==> config.mk <==
export PLATFORM = ihp-sg13g2
export DESIGN_NAME = reg_wb
export DESIGN_NICKNAME = d
export VERILOG_FILES = /design/src/rtl/reg_wb.sv
export SDC_FILE = /design/constraint.sdc
export NUM_CORES = 1
export LEC_CHECK = 0
export BUFFER_PORTS_ARGS = -buffer_cell sg13g2_buf_4
export CORE_ASPECT_RATIO = 0.6
export CORE_MARGIN = 20
export CORE_UTILIZATION = 50
export DETAILED_ROUTE_END_ITERATION = 10
export GPL_TIMING_DRIVEN = 0
export PLACE_DENSITY = 0.81
export SYNTH_ARGS = -nofsm -noshare
export SYNTH_HDL_FRONTEND = slang
export SYNTH_SLANG_ARGS = --single-unit
==> constraint.sdc <==
create_clock -name CLK_WB -period 2.6 [get_ports CLK_WB]
set_input_delay 0.26 -clock CLK_WB [delete_from_list [all_inputs] [get_ports CLK_WB]]
set_output_delay 0.26 -clock CLK_WB [all_outputs]
set_load 0.02 [all_outputs]
==> src/rtl/reg_wb.sv <==
// reg_wb -- register write-back unit for the cpu15 core.
//
// Owns the eight general registers read by the decode stage. A write
// (register number + data) is accepted over a valid/ready handshake into a
// one-entry pending slot. It is committed on a following edge unless STALL is
// high. Same-edge commit and accept is supported, so the unit can sustain one
// write per cycle.
//
// Ports:
//   CLK_WB      in   write-back clock, rising edge
//   RST_N       in   asynchronous active-low reset
//   WB_VALID    in   write request present
//   WB_READY    out  request can be accepted this cycle
//   N_REG_IN    in   destination register number
//   WB_DATA     in   write data
//   STALL       in   blocks commit of the pending write
//   REG0..REG7  out  registered register contents
//   BUSY        out  one-hot of the pending destination, 0 when slot empty
//   WB_DONE     out  one-cycle pulse after a commit edge
//   N_REG_OUT   out  register number of the last committed write
//
// Optional build macro:
//   REG_WB_ZERO_REG_EN  REG0 reads as constant zero. Writes to register 0
//                       still handshake and report completion, but never
//                       modify it.

module reg_wb #(
   parameter int unsigned          DATA_W    = 16,
   parameter logic [DATA_W-1:0]    RESET_VAL = 16'h0000
) (
   input  logic              CLK_WB,
   input  logic              RST_N,
   input  logic              WB_VALID,
   output logic              WB_READY,
   input  logic [2:0]        N_REG_IN,
   input  logic [DATA_W-1:0] WB_DATA,
   input  logic              STALL,
   output logic [DATA_W-1:0] REG0,
   output logic [DATA_W-1:0] REG1,
   output logic [DATA_W-1:0] REG2,
   output logic [DATA_W-1:0] REG3,
   output logic [DATA_W-1:0] REG4,
   output logic [DATA_W-1:0] REG5,
   output logic [DATA_W-1:0] REG6,
   output logic [DATA_W-1:0] REG7,
   output logic [7:0]        BUSY,
   output logic              WB_DONE,
   output logic [2:0]        N_REG_OUT
);

   typedef enum logic {
      EMPTY = 1'b0,
      FULL  = 1'b1
   } state_t;

   state_t            state;
   state_t            state_nxt;
   logic [2:0]        pend_n;
   logic [DATA_W-1:0] pend_data;
   logic [DATA_W-1:0] regs [8];
   logic              accept;
   logic              commit;

   always_ff @(posedge CLK_WB or negedge RST_N) begin
      if (!RST_N) begin
         state <= EMPTY;
      end else begin
         state <= state_nxt;
      end
   end

   always_comb begin
      WB_READY  = 1'b0;
      accept    = 1'b0;
      commit    = 1'b0;
      BUSY      = '0;
      state_nxt = state;

      // A stalled full slot cannot drain, so it cannot take a new request.
      WB_READY = (state == EMPTY) || !STALL;
      accept   = WB_VALID && WB_READY;
      commit   = (state == FULL) && !STALL;

      if (state == FULL) begin
         BUSY[pend_n] = 1'b1;
      end

      if (accept) begin
         state_nxt = FULL;
      end else if (commit) begin
         state_nxt = EMPTY;
      end
   end

   // Pending slot: refilled on every accept, including the edge that commits
   // its previous contents.
   always_ff @(posedge CLK_WB or negedge RST_N) begin
      if (!RST_N) begin
         pend_n    <= '0;
         pend_data <= '0;
      end else if (accept) begin
         pend_n    <= N_REG_IN;
         pend_data <= WB_DATA;
      end
   end

   always_ff @(posedge CLK_WB or negedge RST_N) begin
      if (!RST_N) begin
         for (int unsigned i = 0; i < 8; i++) begin
            regs[i] <= RESET_VAL;
         end
      end else begin
`ifdef REG_WB_ZERO_REG_EN
         if (commit && (pend_n != 3'd0)) begin
            regs[pend_n] <= pend_data;
         end
`else
         if (commit) begin
            regs[pend_n] <= pend_data;
         end
`endif
      end
   end

   always_ff @(posedge CLK_WB or negedge RST_N) begin
      if (!RST_N) begin
         WB_DONE   <= 1'b0;
         N_REG_OUT <= '0;
      end else begin
         WB_DONE <= commit;
         if (commit) begin
            N_REG_OUT <= pend_n;
         end
      end
   end

`ifdef REG_WB_ZERO_REG_EN
   assign REG0 = '0;
`else
   assign REG0 = regs[0];
`endif
   assign REG1 = regs[1];
   assign REG2 = regs[2];
   assign REG3 = regs[3];
   assign REG4 = regs[4];
   assign REG5 = regs[5];
   assign REG6 = regs[6];
   assign REG7 = regs[7];

endmodule

==> results of run 1 <==
==> power groups by stage <==
stage | sequential, uW | clock [uW] | combinational (uW)
after floorplan | 5410 | 0 | 665
after global routing | 5060 | 2750 | 2840
final | 4990 | 2630 | 2680
after global placement | 4960 | 0 | 2620
after CTS | 4990 | 2640 | 2730
after detailed placement | 4990 | 0 | 2710
==> final timing paths <==
check | to | slack (ns) | cells past startpoint
max | REG6[13] | 0.70 | 7
min | state | 0.06 | 2
max reg2reg | REG6[13] | 0.70 | 7
min reg2reg | N_REG_OUT[0] | 0.31 | 2
max in group asynchronous | REG3[13] | 1.59 | 5
min in group asynchronous | pend_data[7] | 0.39 | 3
==> cell type report <==
class / instances / area, um^2 / area share, %
timing repair buffer: 219 / 2770 / 18.3
multi-input combinational: 176 / 3020 / 19.9
clock buffer: 49 / 1500 / 9.91
inverter: 2 / 10.9 / 0.0718
sequential: 152 / 7450 / 49.1
clock inverter: 8 / 43.5 / 0.287
buffer: 31 / 379 / 2.50
==> layer usage <==
layer	track usage, %	vias to the layer above
Metal5	0.00992	-
Metal4	0.0617	0
Metal3	16.5	36
Metal2	21.6	1867
Metal1	-	1934
==> flip-flops by register name, indices dropped and copies added (netlist names) <==
| register | cells |
|---|---|
| N_REG_OUT | 3 |
| REG0 | 16 |
| REG1 | 16 |
| REG2 | 16 |
| REG3 | 16 |
| REG4 | 16 |
| REG5 | 16 |
| REG6 | 16 |
| REG7 | 16 |
| WB_DONE | 1 |
| pend_data | 16 |
| pend_n | 3 |
| state | 1 |
==> cells in the mapped netlist <==
cell | n | area [um^2]
nand2b_1 | 2 | 18.1
nand2_2 | 1 | 10.9
buf_2 | 6 | 54.4
nor3_2 | 4 | 65.3
nor2_2 | 3 | 32.7
dfrbpq_1 | 152 | 7450
nor4_2 | 1 | 21.8
nand3b_1 | 1 | 12.7
buf_8 | 6 | 142
o21ai_1 | 1 | 9.07
buf_4 | 1 | 14.5
mux2_1 | 141 | 2560
nor3_1 | 2 | 18.1
nand2b_2 | 3 | 43.5
inv_1 | 2 | 10.9
nand2_1 | 3 | 21.8
mux2_2 | 8 | 160
buf_1 | 17 | 123
buf_16 | 1 | 45.4
nor2_1 | 6 | 43.5
==> per-stage QoR <==
stage / util (%) / power (uW) / setup WS (ns)
global route: 73.0 / 10600 / 0.566
finish: 73.0 / 10300 / 0.696
detailed placement: 65.6 / 7700 / 0.710
floorplan: - / 6070 / 1.40
global placement: 63.6 / 7580 / 1.07
CTS: 73.0 / 10400 / 0.687
==> cell usage in the layout, fill, tap and decap left out <==
cell type	Yosys	routed
buf_4	1	164
nor4_2	1	1
mux2_1	141	141
o21ai_1	1	1
inv_1	2	10
dfrbpq_1	152	152
nor2_1	6	6
buf_8	6	39
buf_16	1	17
nor2_2	3	3
mux2_2	8	8
nand2b_2	3	3
nand2_2	1	1
nor3_1	2	2
nand2_1	3	3
buf_2	6	6
nand2b_1	2	2
nand3b_1	1	1
nor3_2	4	4
buf_1	17	73
==> critical path: cells and delay by family (launching register included) <==
family | cells | cell delay [ns]
buffers and inverters | 4 | 0.79
DFF | 1 | 0.21
muxes | 1 | 0.23
and+or+nand+nor | 2 | 0.56
==> kinds of logic (layout without fill, tap and decap cells) <==
family                 count (synthesis)  count (layout)  share of synthesized area (%)
multiplexers                         149             149                           25.0
AND/OR/NAND/NOR                       26              26                           2.66
AO/OA/AOI/OAI                          1               1                         0.0836
flip-flops                           152             152                           68.6
buffers and inverters                 33             309                           3.59
==> qor.csv, run 1 <==
stage,metric,value,unit
global_route,gr-total-overflow,0,
cells_and_area,drive_above_1_share,38.6,%
route,top_layer,Metal4,
die,taps,0,
die,die_area,35500,um^2
power,p_switching,2430,uW
global_route,grt_pass1_wl,36.7,mm
global_route,gr-usage-all-layers,9.44,%
clock_tree,cts_made_buffers,49,
place,routabilityCongestion,0.555,
power,intPower,7870,uW
synth,yosysSeqAreaShare,68.6,%
sta,hold_violations,0,
cells_and_area,antenna_cells,0,
die,die_h,154,um
route,antenna_left,0,
route,wl_per_cell,39.5,um
route,dr.first_iter.drc_count,160,
sta,slew_violations,0,
clock_tree,clkSlewWorstSetupHoldPaths,0.03,ns
power,irDropWorstVdd,7260,uV
route,wl_metal4,117,um
worst_setup_path,cp.required,2.84,ns
synth,synth_cell_type_count,20,
clock_tree,cts_sinks,152,
global_route,antenna_found_initial,0,
cells_and_area,fin_cells,637,
die,die_w,230,um
worst_setup_path,cp-start-kind,register,
cells_and_area,nets,654,
synth,synthCells,361,
sta,fmax,525,MHz
clock_tree,cts_tree,done,
outcome,status,"finished, violations left",
sta,whs,0.0584,ns
route,wl_metal3,12.2,mm
power,power_density,679,nW/um^2
worst_setup_path,worst-setup-path-type,register to register,
place,io_buffers,163,
worst_setup_path,cp.arrival,2.14,ns
power,leakage,0.517,uW
sta,worst_pin_slew,0.541,ns
power,seqPwrFrac,48.4,%
route,drc,0,
global_route,grt_max_degree,17,
die,initial_core_util,52.2,%
die,num_io_pins,164,
hold_path,min_path_type,primary input to register,
clock_tree,root_buffer,buf_8,
route,dr.pass1.iters,4,
power,power_frac_clock,25.5,%
place,placedCellCount,580,
global_route,grt_pass1_vias,4323,
cells_and_area,synthToLayoutAreaGrowth,39.8,%
synth,syn_area_per_cell,30.1,um^2
sta,finalCriticalPeriod,1.90,ns
sta,finalSetupViolCount,0,
worst_setup_path,r2r-start,pend_n[1],
route,vias,3837,
worst_setup_path,end_kind,register,
hold_path,worstHoldStart,WB_VALID,
clock_tree,cts-htree-levels,5,
route,drt-metal2-wl,12.9,mm
worst_setup_path,path_common_cell,buf_1,
clock_tree,cts-resized-gates,0,
sta,tns,0,ns
route,routed_wl,25.2,mm
cells_and_area,design_area,15200,um^2
worst_setup_path,crit_chain,buf_16 -> buf_1 -> nand2_2 -> nor3_2 -> buf_2 -> buf_1 -> mux2_1,
place,dp_hpwl,18.9,mm
synth,netlist_area,10900,um^2
worst_setup_path,startpoint,pend_n[1],
sta,rsz0062_at_grt,false,
sta,skew,0.0140,ns
clock_tree,hold_buffers,0,
worst_setup_path,max_stage_delay,0.40,ns
job,maxCapViolations,0,
sta,drv_fanout,1,
synth,synthesis.nets,384,
power,p_comb_share,26.1,%
clock_tree,clock_latency,0.37,ns
sta,slew_headroom,78.4,%
synth,synth_seq_cells,152,
synth,ys_warn_count,1,
die,core_area,20800,um^2
place,dpl_cell_area,13600,um^2
route,vias_per_cell,6.02,
die,rows,29,
clock_tree,postCtsSetupBuffers,0,
sta,fin_crit_sh,73.2,%
cells_and_area,fill_cells,771,
outcome,violations,fanout limit,
clock_tree,cts_max_path_buffers,3,
worst_setup_path,cp_max_fo,8,
power,p_sw_share,23.6,%
worst_setup_path,crit_path_top_delay_cell,nor3_2,
Note: power is estimated with default switching activity, not from simulation.
==> run 2: changes to the inputs <==
CORE_UTILIZATION = 48   (was 50)
clock period = 1.58 ns   (was 2.6 ns; I/O delays follow)
==> run 2 against run 1 <==
Net effect:
- the flow still finishes with violations (fanout limit)
- via count is 0.21% higher
- clock skew is 0.0071 ns lower
- fmax is 26% higher
- wire length is 1.0% higher
- utilization is 2.1 points lower
- first-iteration DRC count is 3.8% lower
==> qor.csv, run 2 (synthesis results as in run 1) <==
stage,metric,value,unit
cells_and_area,layout_commonest_cell,buf_4,
power,p_total,16900,uW
die,die_w,234,um
die,core_area,22000,um^2
die,die_area,36600,um^2
power,leakage,0.576,uW
sta,fmax,660,MHz
worst_setup_path,startpoint,pend_n[1],
worst_setup_path,r2r-start,pend_n[1],
worst_setup_path,max_stage_delay,0.21,ns
cells_and_area,fin_cells,666,
power,power_density,1090,nW/um^2
worst_setup_path,worst-setup-path-type,register to register,
worst_setup_path,crit_chain,buf_16 -> buf_1 -> nand2_2 -> nor3_2 -> buf_2 -> buf_2 -> mux2_1,
outcome,status,"finished, violations left",
place,dp_hpwl,19.3,mm
worst_setup_path,cp.arrival,1.75,ns
cells_and_area,fill_cells,844,
clock_tree,cts_max_path_buffers,3,
clock_tree,cts_sinks,152,
clock_tree,cts-htree-levels,5,
sta,slew_violations,0,
cells_and_area,layout_common_cells,"buf_4 (164), dfrbpq_1 (152), mux2_1 (141), buf_1 (73), buf_8 (39)",
clock_tree,cts_tree,done,
worst_setup_path,cp_max_fo,8,
global_route,antenna_found_initial,0,
worst_setup_path,critPathBufInv,4,
worst_setup_path,crit_path_top_delay_cell,dfrbpq_1,
worst_setup_path,rr_worst_depth,7,
clock_tree,cts_made_buffers,49,
clock_tree,root_buffer,buf_8,
job,maxCapViolations,0,
global_route,grt_pass1_wl,37.1,mm
sta,slew_headroom,86.3,%
hold_path,min_path_type,primary input to register,
die,initial_core_util,49.3,%
place,io_buffers,163,
route,routed_wl,25.4,mm
sta,hold_violations,0,
outcome,violations,fanout limit,
hold_path,whs_path_depth,3,
hold_path,worstHoldStart,STALL,
clock_tree,clock_latency,0.36,ns
sta,drv_fanout,1,
clock_tree,clkSlewWorstSetupHoldPaths,0.02,ns
die,num_io_pins,164,
worst_setup_path,path_common_cell,buf_2,
global_route,gr-usage-all-layers,9.33,%
route,vias_per_cell,5.77,
route,dr.pass1.iters,4,
place,placedCellCount,579,
cells_and_area,nets,683,
die,rows,30,
global_route,grt_max_degree,17,
route,vias,3845,
worst_setup_path,cp-start-kind,register,
cells_and_area,antenna_cells,0,
die,die_h,156,um
worst_setup_path,end_kind,register,
cells_and_area,synthToLayoutAreaGrowth,43.6,%
place,routabilityCongestion,0.559,
global_route,gr-total-overflow,0,
route,dr.first_iter.drc_count,154,
die,taps,0,
worst_setup_path,cp.required,1.82,ns
sta,worst_pin_slew,0.343,ns
global_route,grt_pass1_vias,4354,
sta,finalSetupViolCount,0,
worst_setup_path,rr_endpoint,REG6[14],
sta,whs,0.0162,ns
route,wl_per_cell,38.2,um
sta,tns,0,ns
worst_setup_path,r2r_setup_slack,0.06,ns
worst_setup_path,path_delay_family,buffers and inverters,
route,antenna_left,0,
sta,finalCriticalPeriod,1.52,ns
route,drc,0,
hold_path,hold_end,state,
sta,fin_crit_sh,96.0,%
power,irDropWorstVdd,11700,uV
cells_and_area,drive_above_1_share,38.3,%
sta,skew,0.00689,ns
[run 2: changes by cell type in the layout (fill, tap and decap cells not counted), sizes merged]
cell / previous run / this run
dlygate4sd3: 0 / 20
buf: 299 / 308
[run 2: through the flow]
step | util (%) | area [um^2] | setup WS [ns]
after floorplan | - | 10900 | 0.448
after global placement | 60.1 | 13200 | 0.0752
after detailed placement | 61.9 | 13600 | -0.314
after CTS | 70.8 | 15600 | 0.00141
after global routing | 70.8 | 15600 | -0.00876
final | 70.8 | 15600 | 0.0639
[run 2: worst max-delay path by stage]
stage / cells after the start / slack, ns / end
finish: 7 / 0.06 / REG6[14]
detailed placement: 6 / -0.31 / REG0[9]
CTS: 7 / 0.001 / pend_data[11]
floorplan: 5 / 0.45 / pend_data[10]
global route: 7 / -0.009 / REG6[13]
global placement: 6 / 0.08 / REG0[11]
[run 2: cell type report]
type	count	area [um^2]	area share, %
sequential	152	7450	47.8
inverter	2	10.9	0.0699
timing repair buffer	248	3180	20.4
clock inverter	8	43.5	0.279
clock buffer	49	1500	9.65
buffer	31	379	2.43
multi-input combinational	176	3020	19.4
[run 2: routing by layer]
metal   routed length [um]  GRT usage, %
Metal2               12600          21.4
Metal3               12500          16.5
Metal4                 274             0
Metal5                   0             0
[run 2: repair_timing]
item,4_1_cts,5_1_grt
gates resized for setup,6,2
hold buffers,20,0
hold endpoints to repair,20,0
setup endpoints to repair,72,24
setup buffers,8,2
pin swaps,7,1
[run 2: worst register-to-register path, stage by stage, from the launching register on]
cell      delay, ns
dfrbpq_1       0.21
buf_16         0.09
buf_1          0.18
nand2_2        0.15
nor3_2         0.19
buf_2          0.16
buf_2          0.20
mux2_1         0.21
[run 2: power breakdown]
group	switching (uW)	internal, uW
combinational	1960	2470
sequential	692	7500
clock	1320	3010
